--- config.mk ---
export PLATFORM = asap7
export DESIGN_NAME = mem_stream_unpack_mt_flat
export DESIGN_NICKNAME = d
export VERILOG_FILES = /design/src/rtl/mt_stream_pkg.sv /design/src/rtl/mem_stream_unpack_mt_if.sv /design/src/rtl/mt_port_counter.sv /design/src/rtl/mem_stream_unpack_mt.sv /design/src/flat_wrapper.sv
export SDC_FILE = /design/constraint.sdc
export NUM_CORES = 1
export LEC_CHECK = 0
export BUFFER_PORTS_ARGS = -buffer_cell BUFx2_ASAP7_75t_R
export CORE_AREA = 1 1 18.7 18.9
export CORNER = BC
export DETAILED_ROUTE_END_ITERATION = 8
export DIE_AREA = 0 0 19.7 19.9
export GPL_TIMING_DRIVEN = 0
export PLACE_DENSITY_LB_ADDON = 0.05
export SYNTH_ARGS = -nofsm -noshare
export SYNTH_HDL_FRONTEND = slang
export SYNTH_SLANG_ARGS = --single-unit
export TNS_END_PERCENT = 5
--- constraint.sdc ---
# times in ps, capacitances in fF
create_clock -name clk -period 300 [get_ports clk]
set_clock_uncertainty 10 [all_clocks]
set_input_delay 60 -clock clk [delete_from_list [all_inputs] [get_ports clk]]
set_output_delay 60 -clock clk [all_outputs]
set_load 2 [all_outputs]
--- src/rtl/mt_stream_pkg.sv ---
// Shared definitions for the MT-side tagged memory stream (mux and unpacker).
package mt_stream_pkg;

    localparam int unsigned TAG_W    = 5;
    localparam int unsigned DATA_W   = 40;
    localparam int unsigned BX_W     = 3;
    localparam int unsigned NPORT_MT = 12;

    localparam logic [TAG_W-1:0] TAG_IDLE = '0;
    localparam logic [TAG_W-1:0] TAG_HDR  = '1;

    typedef struct packed {
        logic [TAG_W-1:0]  tag;
        logic [DATA_W-1:0] payload;
    } stream_word_t;

    typedef enum logic [0:0] {
        StWaitHdr,
        StRun
    } unpack_state_e;

    // Tags 1..NPORT_MT address a destination memory.
    function automatic logic tag_is_data(logic [TAG_W-1:0] tag);
        return (tag != TAG_IDLE) && (32'(tag) <= NPORT_MT);
    endfunction

    // Anything that is not idle, header or data is a protocol error.
    function automatic logic tag_is_illegal(logic [TAG_W-1:0] tag);
        return (tag != TAG_IDLE) && (tag != TAG_HDR) && !tag_is_data(tag);
    endfunction

endpackage

--- src/rtl/mem_stream_unpack_mt_if.sv ---
// Bus bundle between the stream source and the unpacker: tagged word in,
// memory write port, event bookkeeping and error flags out.
interface mem_stream_unpack_mt_if
    import mt_stream_pkg::*;
#(
    parameter int unsigned NPORT = NPORT_MT,
    parameter int unsigned CNT_W = 6
);

    stream_word_t              stream_in;
    logic [NPORT-1:0]          wr_en;
    logic [DATA_W-1:0]         wr_data;
    logic [BX_W+CNT_W-1:0]     wr_addr;
    logic [BX_W-1:0]           bx_cur;
    logic                      evt_done;
    logic [NPORT*CNT_W-1:0]    evt_counts;
    logic                      err_tag;
    logic                      err_nohdr;
    logic                      err_bx;
    logic [NPORT-1:0]          ovf;

    // Stream source side.
    modport master (
        output stream_in,
        input  wr_en, wr_data, wr_addr, bx_cur, evt_done, evt_counts,
        input  err_tag, err_nohdr, err_bx, ovf
    );

    // Unpacker side.
    modport slave (
        input  stream_in,
        output wr_en, wr_data, wr_addr, bx_cur, evt_done, evt_counts,
        output err_tag, err_nohdr, err_bx, ovf
    );

endinterface

--- src/rtl/mt_port_counter.sv ---
// Per-port entry counter: saturates at all-ones, flags a sticky overflow when
// a write is requested while saturated, cleared together with the overflow.
module mt_port_counter #(
    parameter int unsigned CNT_W = 6
) (
    input  logic             clk,
    input  logic             reset_n,
    input  logic             clr,
    input  logic             inc,
    output logic [CNT_W-1:0] cnt,
    output logic             sat,
    output logic             ovf
);

    logic [CNT_W-1:0] cnt_q, cnt_d;
    logic             ovf_q, ovf_d;

    assign sat = (cnt_q == '1);
    assign cnt = cnt_q;
    assign ovf = ovf_q;

    // Next count: clear wins, saturated increment turns into overflow.
    always_comb begin
        cnt_d = cnt_q;
        ovf_d = ovf_q;
        if (clr) begin
            cnt_d = '0;
            ovf_d = 1'b0;
        end else if (inc) begin
            if (sat) begin
                ovf_d = 1'b1;
            end else begin
                cnt_d = cnt_q + CNT_W'(1);
            end
        end
    end

    // Counter and overflow registers.
    always_ff @(posedge clk or negedge reset_n) begin
        if (!reset_n) begin
            cnt_q <= '0;
            ovf_q <= 1'b0;
        end else begin
            cnt_q <= cnt_d;
            ovf_q <= ovf_d;
        end
    end

endmodule

--- src/rtl/mem_stream_unpack_mt.sv ---
// Receive end of the tagged MT memory stream. Stage 1 registers the incoming
// word, stage 2 decodes it into memory write strobes, BX-paged addresses,
// per-event entry counts and protocol error pulses.
module mem_stream_unpack_mt
    import mt_stream_pkg::*;
#(
    parameter int unsigned CNT_W = 6
) (
    input logic                   clk,
    input logic                   reset_n,
    mem_stream_unpack_mt_if.slave bus
);

    localparam int unsigned NPORT = NPORT_MT;

    stream_word_t word_q;

    unpack_state_e state_q, state_d;

    logic [NPORT-1:0]       wr_en_q, wr_en_d;
    logic [DATA_W-1:0]      wr_data_q, wr_data_d;
    logic [BX_W+CNT_W-1:0]  wr_addr_q, wr_addr_d;
    logic [BX_W-1:0]        bx_q, bx_d;
    logic                   evt_done_q, evt_done_d;
    logic [NPORT*CNT_W-1:0] evt_counts_q, evt_counts_d;
    logic                   err_tag_q, err_tag_d;
    logic                   err_nohdr_q, err_nohdr_d;
    logic                   err_bx_q, err_bx_d;

    logic                   cnt_clr;
    logic [NPORT-1:0]       cnt_inc;
    logic [CNT_W-1:0]       cnt [NPORT];
    logic [NPORT-1:0]       cnt_sat;
    logic [NPORT-1:0]       ovf;

    logic                   is_hdr;
    logic                   is_data;
    logic                   is_illegal;
    logic [BX_W-1:0]        hdr_bx;
    logic [BX_W-1:0]        bx_inc;

    // Stage 1: capture the raw stream word; reset leaves an idle word.
    always_ff @(posedge clk or negedge reset_n) begin
        if (!reset_n) begin
            word_q <= '0;
        end else begin
            word_q <= bus.stream_in;
        end
    end

    assign is_hdr     = (word_q.tag == TAG_HDR);
    assign is_data    = tag_is_data(word_q.tag);
    assign is_illegal = tag_is_illegal(word_q.tag);
    assign hdr_bx     = word_q.payload[DATA_W-1 -: BX_W];
    assign bx_inc     = bx_q + BX_W'(1);

    for (genvar p = 0; p < NPORT; p++) begin : g_cnt
        mt_port_counter #(
            .CNT_W (CNT_W)
        ) u_cnt (
            .clk     (clk),
            .reset_n (reset_n),
            .clr     (cnt_clr),
            .inc     (cnt_inc[p]),
            .cnt     (cnt[p]),
            .sat     (cnt_sat[p]),
            .ovf     (ovf[p])
        );
    end

    // Decode the stage-1 word: FSM next state, counter control, stage-2 outputs.
    always_comb begin
        state_d      = state_q;
        wr_en_d      = '0;
        wr_data_d    = '0;
        wr_addr_d    = '0;
        bx_d         = bx_q;
        evt_done_d   = 1'b0;
        evt_counts_d = evt_counts_q;
        err_tag_d    = 1'b0;
        err_nohdr_d  = 1'b0;
        err_bx_d     = 1'b0;
        cnt_clr      = 1'b0;
        cnt_inc      = '0;

        unique case (state_q)
            StWaitHdr: begin
                // First header after reset opens an event without closing one.
                if (is_hdr) begin
                    bx_d    = hdr_bx;
                    cnt_clr = 1'b1;
                    state_d = StRun;
                end else if (is_data) begin
                    err_nohdr_d = 1'b1;
                end else if (is_illegal) begin
                    err_tag_d = 1'b1;
                end
            end
            StRun: begin
                if (is_hdr) begin
                    for (int p = 0; p < NPORT; p++) begin
                        evt_counts_d[p*CNT_W +: CNT_W] = cnt[p];
                    end
                    evt_done_d = 1'b1;
                    err_bx_d   = (hdr_bx != bx_inc);
                    bx_d       = hdr_bx;
                    cnt_clr    = 1'b1;
                end else if (is_data) begin
                    for (int p = 0; p < NPORT; p++) begin
                        if (word_q.tag == TAG_W'(p + 1)) begin
                            // Counter raises ovf itself when already saturated.
                            cnt_inc[p] = 1'b1;
                            if (!cnt_sat[p]) begin
                                wr_en_d[p] = 1'b1;
                                wr_data_d  = word_q.payload;
                                wr_addr_d  = {bx_q, cnt[p]};
                            end
                        end
                    end
                end else if (is_illegal) begin
                    err_tag_d = 1'b1;
                end
            end
            default: state_d = StWaitHdr;
        endcase
    end

    // Stage 2: FSM state and registered outputs.
    always_ff @(posedge clk or negedge reset_n) begin
        if (!reset_n) begin
            state_q      <= StWaitHdr;
            wr_en_q      <= '0;
            wr_data_q    <= '0;
            wr_addr_q    <= '0;
            bx_q         <= '0;
            evt_done_q   <= 1'b0;
            evt_counts_q <= '0;
            err_tag_q    <= 1'b0;
            err_nohdr_q  <= 1'b0;
            err_bx_q     <= 1'b0;
        end else begin
            state_q      <= state_d;
            wr_en_q      <= wr_en_d;
            wr_data_q    <= wr_data_d;
            wr_addr_q    <= wr_addr_d;
            bx_q         <= bx_d;
            evt_done_q   <= evt_done_d;
            evt_counts_q <= evt_counts_d;
            err_tag_q    <= err_tag_d;
            err_nohdr_q  <= err_nohdr_d;
            err_bx_q     <= err_bx_d;
        end
    end

    assign bus.wr_en      = wr_en_q;
    assign bus.wr_data    = wr_data_q;
    assign bus.wr_addr    = wr_addr_q;
    assign bus.bx_cur     = bx_q;
    assign bus.evt_done   = evt_done_q;
    assign bus.evt_counts = evt_counts_q;
    assign bus.err_tag    = err_tag_q;
    assign bus.err_nohdr  = err_nohdr_q;
    assign bus.err_bx     = err_bx_q;
    assign bus.ovf        = ovf;

endmodule
--- src/flat_wrapper.sv ---
// flat-port wrapper written by rule: the top's interface ports become plain ports
module mem_stream_unpack_mt_flat import mt_stream_pkg::*;
#(
    parameter int unsigned CNT_W = 6
)
  (clk, reset_n, bus_stream_in, bus_wr_en, bus_wr_data, bus_wr_addr, bus_bx_cur, bus_evt_done, bus_evt_counts, bus_err_tag, bus_err_nohdr, bus_err_bx, bus_ovf);
  mem_stream_unpack_mt_if #(.CNT_W(CNT_W)) bus_i ();
  input logic clk;
  input logic reset_n;
  input wire logic [$bits(bus_i.stream_in)-1:0] bus_stream_in;
  output wire logic [$bits(bus_i.wr_en)-1:0] bus_wr_en;
  output wire logic [$bits(bus_i.wr_data)-1:0] bus_wr_data;
  output wire logic [$bits(bus_i.wr_addr)-1:0] bus_wr_addr;
  output wire logic [$bits(bus_i.bx_cur)-1:0] bus_bx_cur;
  output wire logic [$bits(bus_i.evt_done)-1:0] bus_evt_done;
  output wire logic [$bits(bus_i.evt_counts)-1:0] bus_evt_counts;
  output wire logic [$bits(bus_i.err_tag)-1:0] bus_err_tag;
  output wire logic [$bits(bus_i.err_nohdr)-1:0] bus_err_nohdr;
  output wire logic [$bits(bus_i.err_bx)-1:0] bus_err_bx;
  output wire logic [$bits(bus_i.ovf)-1:0] bus_ovf;
  assign bus_i.stream_in = bus_stream_in;
  assign bus_wr_en = bus_i.wr_en;
  assign bus_wr_data = bus_i.wr_data;
  assign bus_wr_addr = bus_i.wr_addr;
  assign bus_bx_cur = bus_i.bx_cur;
  assign bus_evt_done = bus_i.evt_done;
  assign bus_evt_counts = bus_i.evt_counts;
  assign bus_err_tag = bus_i.err_tag;
  assign bus_err_nohdr = bus_i.err_nohdr;
  assign bus_err_bx = bus_i.err_bx;
  assign bus_ovf = bus_i.ovf;
  mem_stream_unpack_mt #(.CNT_W(CNT_W)) u_core (.clk(clk), .reset_n(reset_n), .bus(bus_i));
endmodule
==> Word-level counts from Yosys, hierarchy flattened <==
Cells that the tools add are included.
{ "word_totals": {"reg_bits": 270, "latchBits": 0, "ram_bits": 0, "rom_bits": 0, "in_bits": 47, "mem_count": 0} }
{ "op_classes": {"add_sub_neg": 13, "n_mul": 0, "div_mod_pow": 0, "order_cmp": 1, "n_eq_ne": 39, "shift": 0, "mux": 192, "bitwise_logic": 0, "reduce_logical": 54} }
{ "ops": {"columns": ["cell", "n"], "rows": [
  ["two-way mux 40 bit", 33],
  ["two-way mux 9 bit", 33],
  ["two-way mux 6 bit", 36],
  ["two-way mux 1 bit", 83],
  ["adder 6 x 1 -> 6 bit (second input constant)", 12],
  ["== test 6 bit (second input constant)", 12],
  ["two-way mux 12 bit", 6],
  ["AND reduction 2 bit", 25],
  ["nonzero test 2 bit", 24],
  ["== test 5 x 4 -> 1 bit (second input constant)", 5],
  ["inequality test 2 x 1 -> 1 bit (second input constant)", 12],
  ["== test 5 x 3 -> 1 bit (second input constant)", 4],
  ["== test 5 x 2 -> 1 bit (second input constant)", 2],
  ["== test 5 x 1 -> 1 bit (second input constant)", 1],
  ["== test 5 bit (second input constant)", 1],
  ["<= comparator 5 x 4 -> 1 bit (second input constant)", 1],
  ["inequality test 5 bit (second input constant)", 1],
  ["nonzero test 5 bit", 1],
  ["adder 3 x 1 -> 3 bit (second input constant)", 1],
  ["logical AND 1 bit", 3],
  ["two-way mux 3 bit", 1],
  ["inequality test 3 bit", 1],
  ["zero test 1 bit", 1]
]} }

==> Logic depth before layout (Yosys ltp) <==
Gate-level depths: netlist of run 1.
{ "depth": {"word_depth": 34, "mapped_depth": 10, "ltp_nobuf": 7} }

==> Modules after synthesis <==
From an unflattened synthesis of run 1, not the netlist that was laid out.
{ "unflattened": {"cells_unflattened": 1244, "hier_area_um2": 185.560} }
{ "by_module_without_submodules": {"columns": ["module", "n_inst", "cells_each", "area_per_inst_um2"], "rows": [
  ["mem_stream_unpack_mt", 1, 740, 114.526],
  ["mt_port_counter", 12, 42, 5.919]
]} }

==> Least setup slack after synthesis of run 1 <==
Ideal clock, no wire load.
{ "synth_path": {"path_type": "register to register", "start": "register u_core.word_q[41] (netlist bit)", "end": "register u_core.g_cnt[10].u_cnt.cnt_q[3]", "setup_ps": 14.6, "arrival_ps": 232.8, "t_required_ps": 275.4, "slack_ps": 42.6, "stages_incl_launch_ff": 8, "period_less_slack_ps": 257.4, "cell_sequence": "DFFASRHQNx1 -> INVx2 -> AND5x1 -> OAI21x1 -> OR4x1 -> OR2x2 -> XOR2x2 -> AND2x2"} }
{ "synth_between": {"elab_chain_cells": 7, "elab_cells_between_ends": 14, "cone_classes": "1 x order compare; 3 x eq/ne; 6 x mux; 4 x reduce/logical"} }
{ "synth_lines": {"columns": ["element", "line", "rtl"], "rows": [
  ["start: declaration", "mem_stream_unpack_mt.sv:16", "stream_word_t word_q;"],
  ["start signal: assignment", "mem_stream_unpack_mt.sv:47", "word_q <= bus.stream_in;"],
  ["<= comparator 5 x 4 -> 1 bit, or another cell as far along", "mt_stream_pkg.sv:24", "return (tag != TAG_IDLE) && (32'(tag) <= NPORT_MT);"],
  ["logical AND 1 bit or two-way mux 1 bit (tied branches)", "mt_stream_pkg.sv:24, mem_stream_unpack_mt.sv:110", null],
  ["two-way mux 12 bit", "mem_stream_unpack_mt.sv:108", "end else if (is_data) begin"],
  ["two-way mux 12 bit", "mem_stream_unpack_mt.sv:100", "if (is_hdr) begin"],
  ["two-way mux 12 bit", "mem_stream_unpack_mt.sv:86", "unique case (state_q)"],
  ["nonzero test 2 bit (no line)", null, null],
  ["AND reduction 2 bit (no line)", null, null],
  ["end signal: assignment", "mt_port_counter.sv:44", "cnt_q <= cnt_d;"],
  ["end: declaration", "mt_port_counter.sv:15", "logic [CNT_W-1:0] cnt_q, cnt_d;"]
]} }
Parallel ways exist; a longest one is shown, timed or not.
A chain may end at the register's enable or synchronous reset.

==> Worst setup path in the final report of run 1 <==
{ "layout_path": {"start": "register u_core.word_q[40] (netlist bit)", "end": "register u_core.wr_addr_q[1] (netlist: u_core.bus.wr_addr[1])"} }
{ "layout_between": {"elab_chain_cells": 33, "elab_cells_between_ends": 48, "cone_classes": "1 x order compare; 13 x eq/ne; 32 x mux; 2 x reduce/logical"} }
{ "layout_lines": {"columns": ["element", "line", "rtl"], "rows": [
  ["== test 5 x 1 -> 1 bit", "mem_stream_unpack_mt.sv:110", "if (word_q.tag == TAG_W'(p + 1)) begin"],
  ["two-way mux 9 bit", "mem_stream_unpack_mt.sv:110", null],
  ["two-way mux 9 bit", "mem_stream_unpack_mt.sv:113", "if (!cnt_sat[p]) begin"],
  ["two-way mux 9 bit", "mem_stream_unpack_mt.sv:110", null],
  ["two-way mux 9 bit", "mem_stream_unpack_mt.sv:113", null],
  ["two-way mux 9 bit", "mem_stream_unpack_mt.sv:110", null],
  ["two-way mux 9 bit", "mem_stream_unpack_mt.sv:108", null],
  ["two-way mux 9 bit", "mem_stream_unpack_mt.sv:100", null],
  ["(+18 left out)", null, null],
  ["two-way mux 9 bit", "mem_stream_unpack_mt.sv:113", null],
  ["two-way mux 9 bit", "mem_stream_unpack_mt.sv:110", null],
  ["two-way mux 9 bit", "mem_stream_unpack_mt.sv:113", null],
  ["two-way mux 9 bit", "mem_stream_unpack_mt.sv:110", null],
  ["two-way mux 9 bit", "mem_stream_unpack_mt.sv:108", null],
  ["two-way mux 9 bit (*)", "mem_stream_unpack_mt.sv:100", null],
  ["two-way mux 9 bit (*)", "mem_stream_unpack_mt.sv:86", null],
  ["net u_core.wr_addr_d[1]", "mem_stream_unpack_mt.sv:22", "logic [BX_W+CNT_W-1:0] wr_addr_q, wr_addr_d;"],
  ["end signal: assignment", "mem_stream_unpack_mt.sv:145", "wr_addr_q <= wr_addr_d;"],
  ["end: declaration", "mem_stream_unpack_mt.sv:22", null]
]} }
The timed path passes the listed nets; every way through them passes the cells marked *. The select of a mux whose other input is x is not followed.

==> results of run 1 <==
-- how the worst min path moves through the flow --
stage | startpoint | end | slack (ps) | cells past startpoint
after floorplan | u_core.word_q[11]$_DFF_PN0_ | u_core.bus.wr_data[11]$_DFF_PN0_ | 25 | 1
after global placement | u_core.word_q[31]$_DFF_PN0_ | u_core.bus.wr_data[31]$_DFF_PN0_ | 25 | 1
after detailed placement | u_core.word_q[17]$_DFF_PN0_ | u_core.bus.wr_data[17]$_DFF_PN0_ | 26 | 1
after CTS | bus_stream_in[35] | u_core.word_q[35]$_DFF_PN0_ | 5 | 4
after global routing | bus_stream_in[16] | u_core.word_q[16]$_DFF_PN0_ | 3 | 4
final | reset_n | u_core.bus.wr_data[13]$_DFF_PN0_ | 7 | 4
-- layer usage --
layer / share of wire [%] / vias up / global-route usage [%]
M7: 0 / - / 0
M6: 0 / 0 / 0
M5: 3.6 / 0 / 2.50
M4: 11 / 155 / 3.08
M3: 52 / 893 / 26.7
M2: 33 / 7098 / 27.3
M1: - / 4688 / -
-- where the power goes --
part	total [µW]	switching, µW	leakage, µW	internal (µW)
registers	1330	104	0.0293	1230
clock network	1110	465	0.00661	644
logic	828	429	0.0737	398
total	3270	998	0.110	2270
-- cell families (layout without fill, tap and decap cells) --
kind of cell           after synthesis  after routing  share of synthesized area, %
buffers and inverters              279            670                          8.75
AO/OA/AOI/OAI                      214            214                          13.4
XOR/XNOR                            19             19                          1.71
AND/OR/NAND/NOR                    359            359                          18.7
other                                1            270                        0.0245
flip-flops                         270            270                          57.4
-- worst max-delay path, cell delays in order (launching register included) --
cell and delay, ps:
DFFASRHQNx1 52, INVx1 26, AND5x1 54, OAI21x1 24
BUFx2 31, OR3x1 23, OA211x2 29, AOI22x1 12
-- per-stage QoR --
| stage | utilization (%) | setup TNS, ps | worst slack, ps |
|---|---|---|---|
| finish | 72.3 | 0 | 18.3 |
| CTS | 72.3 | 0 | 21.0 |
| global route | 72.3 | 0 | 10.5 |
| global placement | 66.2 | -25142 | -109 |
| detailed placement | 66.6 | 0 | 24.8 |
| floorplan | - | 0 | 42.6 |
-- cell usage after synthesis (19+ instances only) --
library cell and count:
OAI21x1 27, BUFx2 66, NAND2x1 95, AND3x1 40, OR2x2 19, AND2x2 27, INVx1 197, DFFASRHQNx1 270
OR3x1 56, OA211x2 23, OA21x2 95, NOR2x1 54, OR4x1 22
-- what timing repair did --
item / CTS / global route
gates resized for setup: 0 / 0
setup endpoints to repair: 0 / 0
endpoints found under the hold margin: 101 / 0
hold buffers: 138 / 0
-- flip-flops by register name, indices dropped and copies added (netlist names) --
| register | flops |
|---|---|
| u_core.bus.wr_en | 12 |
| u_core.g_cnt.u_cnt.ovf | 12 |
| u_core.bus.err_tag | 1 |
| u_core.g_cnt.u_cnt.cnt | 72 |
| u_core.bus.evt_done | 1 |
| u_core.word_q | 42 |
| u_core.bus.err_bx | 1 |
| u_core.bus.bx_cur | 3 |
| u_core.bus.wr_data | 40 |
| u_core.hdr_bx | 3 |
| u_core.state_q | 1 |
| u_core.bus.err_nohdr | 1 |
| u_core.bus.wr_addr | 9 |
| u_core.bus.evt_counts | 72 |
-- layout make-up --
cell class	instances	area [µm²]
Multi-Input combinational cell	592	60.4
Inverter	198	8.68
Clock buffer	50	7.67
Fill cell	1567	87.3
Buffer	81	6.94
Sequential cell	270	102
Tie cell	270	11.8
Timing Repair Buffer	339	25.5
Tap cell	132	3.85
Clock inverter	2	0.175
==> results.md, run 1 <==
* Most common cell after layout, fill and taps aside: BUFx2
* Critical path class: reg2reg
* Critical path origin: u_core.word_q[40]$_DFF_PN0_
* Vias/cell at approximately 6.6
* Reg-to-reg critical path startpoint: u_core.word_q[40]$_DFF_PN0_
* Most frequent cells in the layout: BUFx2 (410), DFFASRHQNx1 (270), TIEHIx1 (270)
* Fin. max-slew vios at 0
* HPWL after DPL at ~2800 µm
* Worst reg2reg endpoint: u_core.bus.wr_addr[1]$_DFF_PN0_
* Leakage power at about 0.11 µW
* Area Growth Syn to Fin at 27.5%
* CTS tree: built
* Distinct cells, synth at 37
* Final worst path period share at approximately 94%
* Die Ht at about 20 µm
* Drt total wl at between 3000 and 4000 µm
* Maxcap violations at 0
* Setup Fix Bufs, Post-CTS at 0
* VDD IR-drop max at between 4 and 5 mV
* I/O pin count at between 150 and 200
* Num CTS Buffers at 30
* YS warnings at 1
* Vias in the first global route at 11,900
* Finished Layout Cells at ~1,900
* Htree depth at 1
* Largest net degree at the start of global routing at 95
* Synth Register Bits at 270
* M2 wire length at between 1000 and 1500 µm
* CP max FO at 10
* TritonRoute pass-1 iters at 4
* Remaining DRCs at 0
* Ant. Diodes at 0
* Final Hold Fails at 0
* Critical Path Sink: u_core.bus.wr_addr[1]$_DFF_PN0_
* Share of layout cells above drive strength 1 at 37.4%
* Arrival @ worst endpoint at 330 ps
* RSZ-0062 raised after global routing: false
* Wire per inst at around 2.0 µm
* Synth Instances at roughly 1,100
* Die width at between 15 and 20 µm
* Fin crit period at between 200 and 300 ps
* Worst setup SP type: flip-flop
* M4 Wirelength at 435 µm
* Post-layout nets at about 1,800
* Clock Latency Late Sink at approximately 76 ps
* GR Overflow Total at 0
* Antenna Nets Post-Route at 0
* Primary FF master, synth: DFFASRHQNx1
* Status: finished clean
* Worst Setup End Kind: flip-flop
* Core area at 315 µm²
* M3 WL at ~2100 µm
* Clock buffer depth at 3
* 1st-iter DRT viols at 344
* Cell Area, Synth at about 180 µm²
* Tot GR Track Use at between 10% and 20%
* Worst endpoint required time at 348 ps
* Syn_area_per_cell at between 0.15 and 0.2 µm²
* Post-synth top area cell: DFFASRHQNx1
* Slew Limit Headroom at 28.5%
* # port buffers at between 150 and 200
* Cell area after placement at ~210 µm²
* Clock Sink Count at 270
* Synth top area share at a little under three fifths
* PD cells at 14,400 nW/µm²
* Core Rows at 66
* Root Buffer: BUFx4
* Global-route wire length before repair at between 6000 and 7000 µm
* Final Instance Area at ~230 µm²
* Fmax at ~3600 MHz
* Total power at 3270 µW
* Worst reg2reg path depth at 7
* Final setup viols at 0
* Top post-synthesis cells by area: DFFASRHQNx1 (57%), OA21x2 (5.4%), INVx1 (4.8%), NAND2x1 (4.7%), OR3x1 (2.7%)
* Hold Path Class: in2async
* Asr flop ratio synth at 100%
* Fin Hold WS at 6.84 ps
* Register area share after synthesis at 57.4%
* Clock-pin transition on the worst setup and hold timing paths at about 12 ps
* Flop2flop setup slack at between 15 and 20 ps
* Cells after DPL at 1,744
* Total die area at 392 µm²
* Via count at approximately 13,000
* Worst Tran Pin Value at approximately 230 ps
* Initial Utilization at 56.7%
* GPL Wtd Cong at 0.572
No activity file was read; power rests on OpenSTA's default activity.
==> run 2, diff against run 1 <==
ABC_AREA = 1   (was unset)
CORE_AREA = 1 1 19 19.2   (was 1 1 18.7 18.9)
DIE_AREA = 0 0 20 20.2   (was 0 0 19.7 19.9)
==> results.md, run 2 <==
* Clock-pin transition on the worst setup and hold timing paths at 13 ps
* Clock Sink Count at 270
* Top post-synthesis cells by area: DFFASRHQNx1 (55%), AO21x1 (6.1%), NOR2x1 (6.1%), INVx1 (6.0%), AOI21x1 (4.2%)
* Initial Utilization at 57.2%
* PD cells at 11,700 nW/µm²
* 1st-iter DRT viols at 248
* I/O pin count at ~200
* Share of layout cells above drive strength 1 at roughly a third
* Core Rows at 67
* Remaining DRCs at 0
* GR Overflow Total at 0
* YS warnings at 1
* Final setup viols at 0
* Worst setup margin at around 28 ps
* Area Growth Syn to Fin at 26.7%
* Worst reg2reg endpoint: u_core.bus.wr_addr[2]$_DFF_PN0_
* Leakage power at 0.118 µW
* Fmax at approximately 3700 MHz
* Most frequent cells in the layout: BUFx2 (386), DFFASRHQNx1 (270), TIEHIx1 (270)
* Critical path origin: u_core.word_q[42]$_DFF_PN0_
* Distinct cells, synth at 36
* Flop2flop setup slack at 28 ps
* Htree depth at 1
* Clock Latency Late Sink at roughly 76 ps
* Fin. max-slew vios at 0
* Vias in the first global route at between 10,000 and 15,000
* Hold Path Class: in2async
* Vias/cell at approximately 6.3
* Largest net degree at the start of global routing at 95
* Die Ht at roughly 20 µm
* Drt total wl at a little under 4000 µm
* Synth Register Bits at 270
* Total die area at 404 µm²
* Worst setup SP type: flip-flop
* Critical path class: reg2reg
* Register area share after synthesis at roughly 55%
* Asr flop ratio synth at 100%
* Synth top area share at ~55%
* Synth Instances at around 1,300
* Post-synth top area cell: DFFASRHQNx1
* CTS tree: built
* Reg-to-reg critical path startpoint: u_core.word_q[42]$_DFF_PN0_
* Worst Tran Pin Value at ~240 ps
* Wire per inst at 1.90 µm
* DP Worst Slack at 33.1 ps
* Root Buffer: BUFx4
* CP max FO at 10
* Slew Limit Headroom at roughly a quarter
* RSZ-0062 raised after global routing: false
* Final worst path period share at around 91%
* Global-route wire length before repair at about 6300 µm
* Tot GR Track Use at between 10% and 20%
* Most common cell after layout, fill and taps aside: BUFx2
* Clock buffer depth at 3
* Final Hold Fails at 0
* Post-synth top cells: DFFASRHQNx1 (270), INVx1 (254), AO21x1 (130), NOR2x1 (129), AOI21x1 (67)
* Arrival @ worst endpoint at around 320 ps
* Worst Setup End Kind: flip-flop
* Num CTS Buffers at 31
* Worst endpoint required time at 350 ps
* Maxcap violations at 0
* Primary FF master, synth: DFFASRHQNx1
* Finished Layout Cells at 2,059
* Cell Area, Synth at around 190 µm²
* Most frequent cell after synthesis: DFFASRHQNx1
* Worst reg2reg path depth at 13
* HPWL after DPL at between 2000 and 3000 µm
* Antenna Nets Post-Route at 0
* GPL Wtd Cong at 0.589
* Post-layout nets at about 2,000
* Ant. Diodes at 0
* Syn_area_per_cell at about 0.15 µm²
* Setup Fix Bufs, Post-CTS at 0
* Via count at about 13,000
* Cells after DPL at 1,870
* Die width at around 20 µm
* # port buffers at just under 200
* Fin crit period at 272 ps
* Status: finished clean
* VDD IR-drop max at just over 4 mV
* Core area at about 320 µm²
* TritonRoute pass-1 iters at 4
run 2: critical path, stage by stage, from the launching register on:
cell and delay [ps]:
DFFASRHQNx1 56, INVx2 10, AND2x2 23, INVx2 12
NOR2x1 14, INVx2 14, AOI21x1 11, BUFx3 24
INVx1 14, OA21x2 19, AOI21x1 10, OAI21x1 13
AOI21x1 10, OAI21x1 11
run 2: cell families after synthesis:
family,synth area share (%)
xor+xnor,0.259
simple gates,18.0
flops,55.1
other cells,0.0236
buf+inv,9.58
compound gates,17.0
run 2: worst max-delay path by stage:
stage                     slack (ps)                                     to
after floorplan                   62        u_core.bus.wr_addr[0]$_DFF_PN0_
after global placement          -114  u_core.bus.evt_counts[51]$_DFFE_PN0P_
after detailed placement          33        u_core.bus.wr_addr[2]$_DFF_PN0_
after CTS                         31        u_core.bus.wr_addr[2]$_DFF_PN0_
after global routing              20        u_core.bus.wr_addr[1]$_DFF_PN0_
final                             28        u_core.bus.wr_addr[2]$_DFF_PN0_
run 2: per-stage QoR:
stage          total power, µW  TNS, ps  instance area [µm²]  hold WS [ps]  utilization (%)
2_1_floorplan             1360        0                  197          28.0                -
4_1_cts                   2750        0                  235          4.61             72.5
3_5_place_dp              1490        0                  216          30.5             66.7
6_report                  2750        0                  235          3.24             72.5
5_1_grt                   2830        0                  235          3.38             72.5
3_3_place_gp              1490   -25621                  216          29.2             66.5
run 2: repair_timing:
item / CTS / global route
resized for setup: 0 / 0
hold buffers: 138 / 0
endpoints found under the hold margin: 140 / 0
run 2: cell type report:
class	instances	area, µm²
flip-flops and latches	270	102
well taps	134	3.91
clock buffers	49	8.53
clock inverters	2	0.175
fillers	1648	89.1
inverters	263	11.6
multi-input cells	669	65.4
repair buffers	338	25.2
plain buffers	64	6.14
tie cells	270	11.8
run 2: layer usage:
layer,track usage (%),routed length (µm),part of all wire (%)
M7,0,0,0
M6,0,0,0
M5,2.12,102,2.6
M4,2.27,430,11
M3,25.0,1970,50
M2,29.1,1420,36
run 2: power breakdown:
group | internal, µW | switching (µW) | total [µW]
clock network | 749 | 478 | 1230
logic | 214 | 293 | 507
registers | 962 | 49.8 | 1010
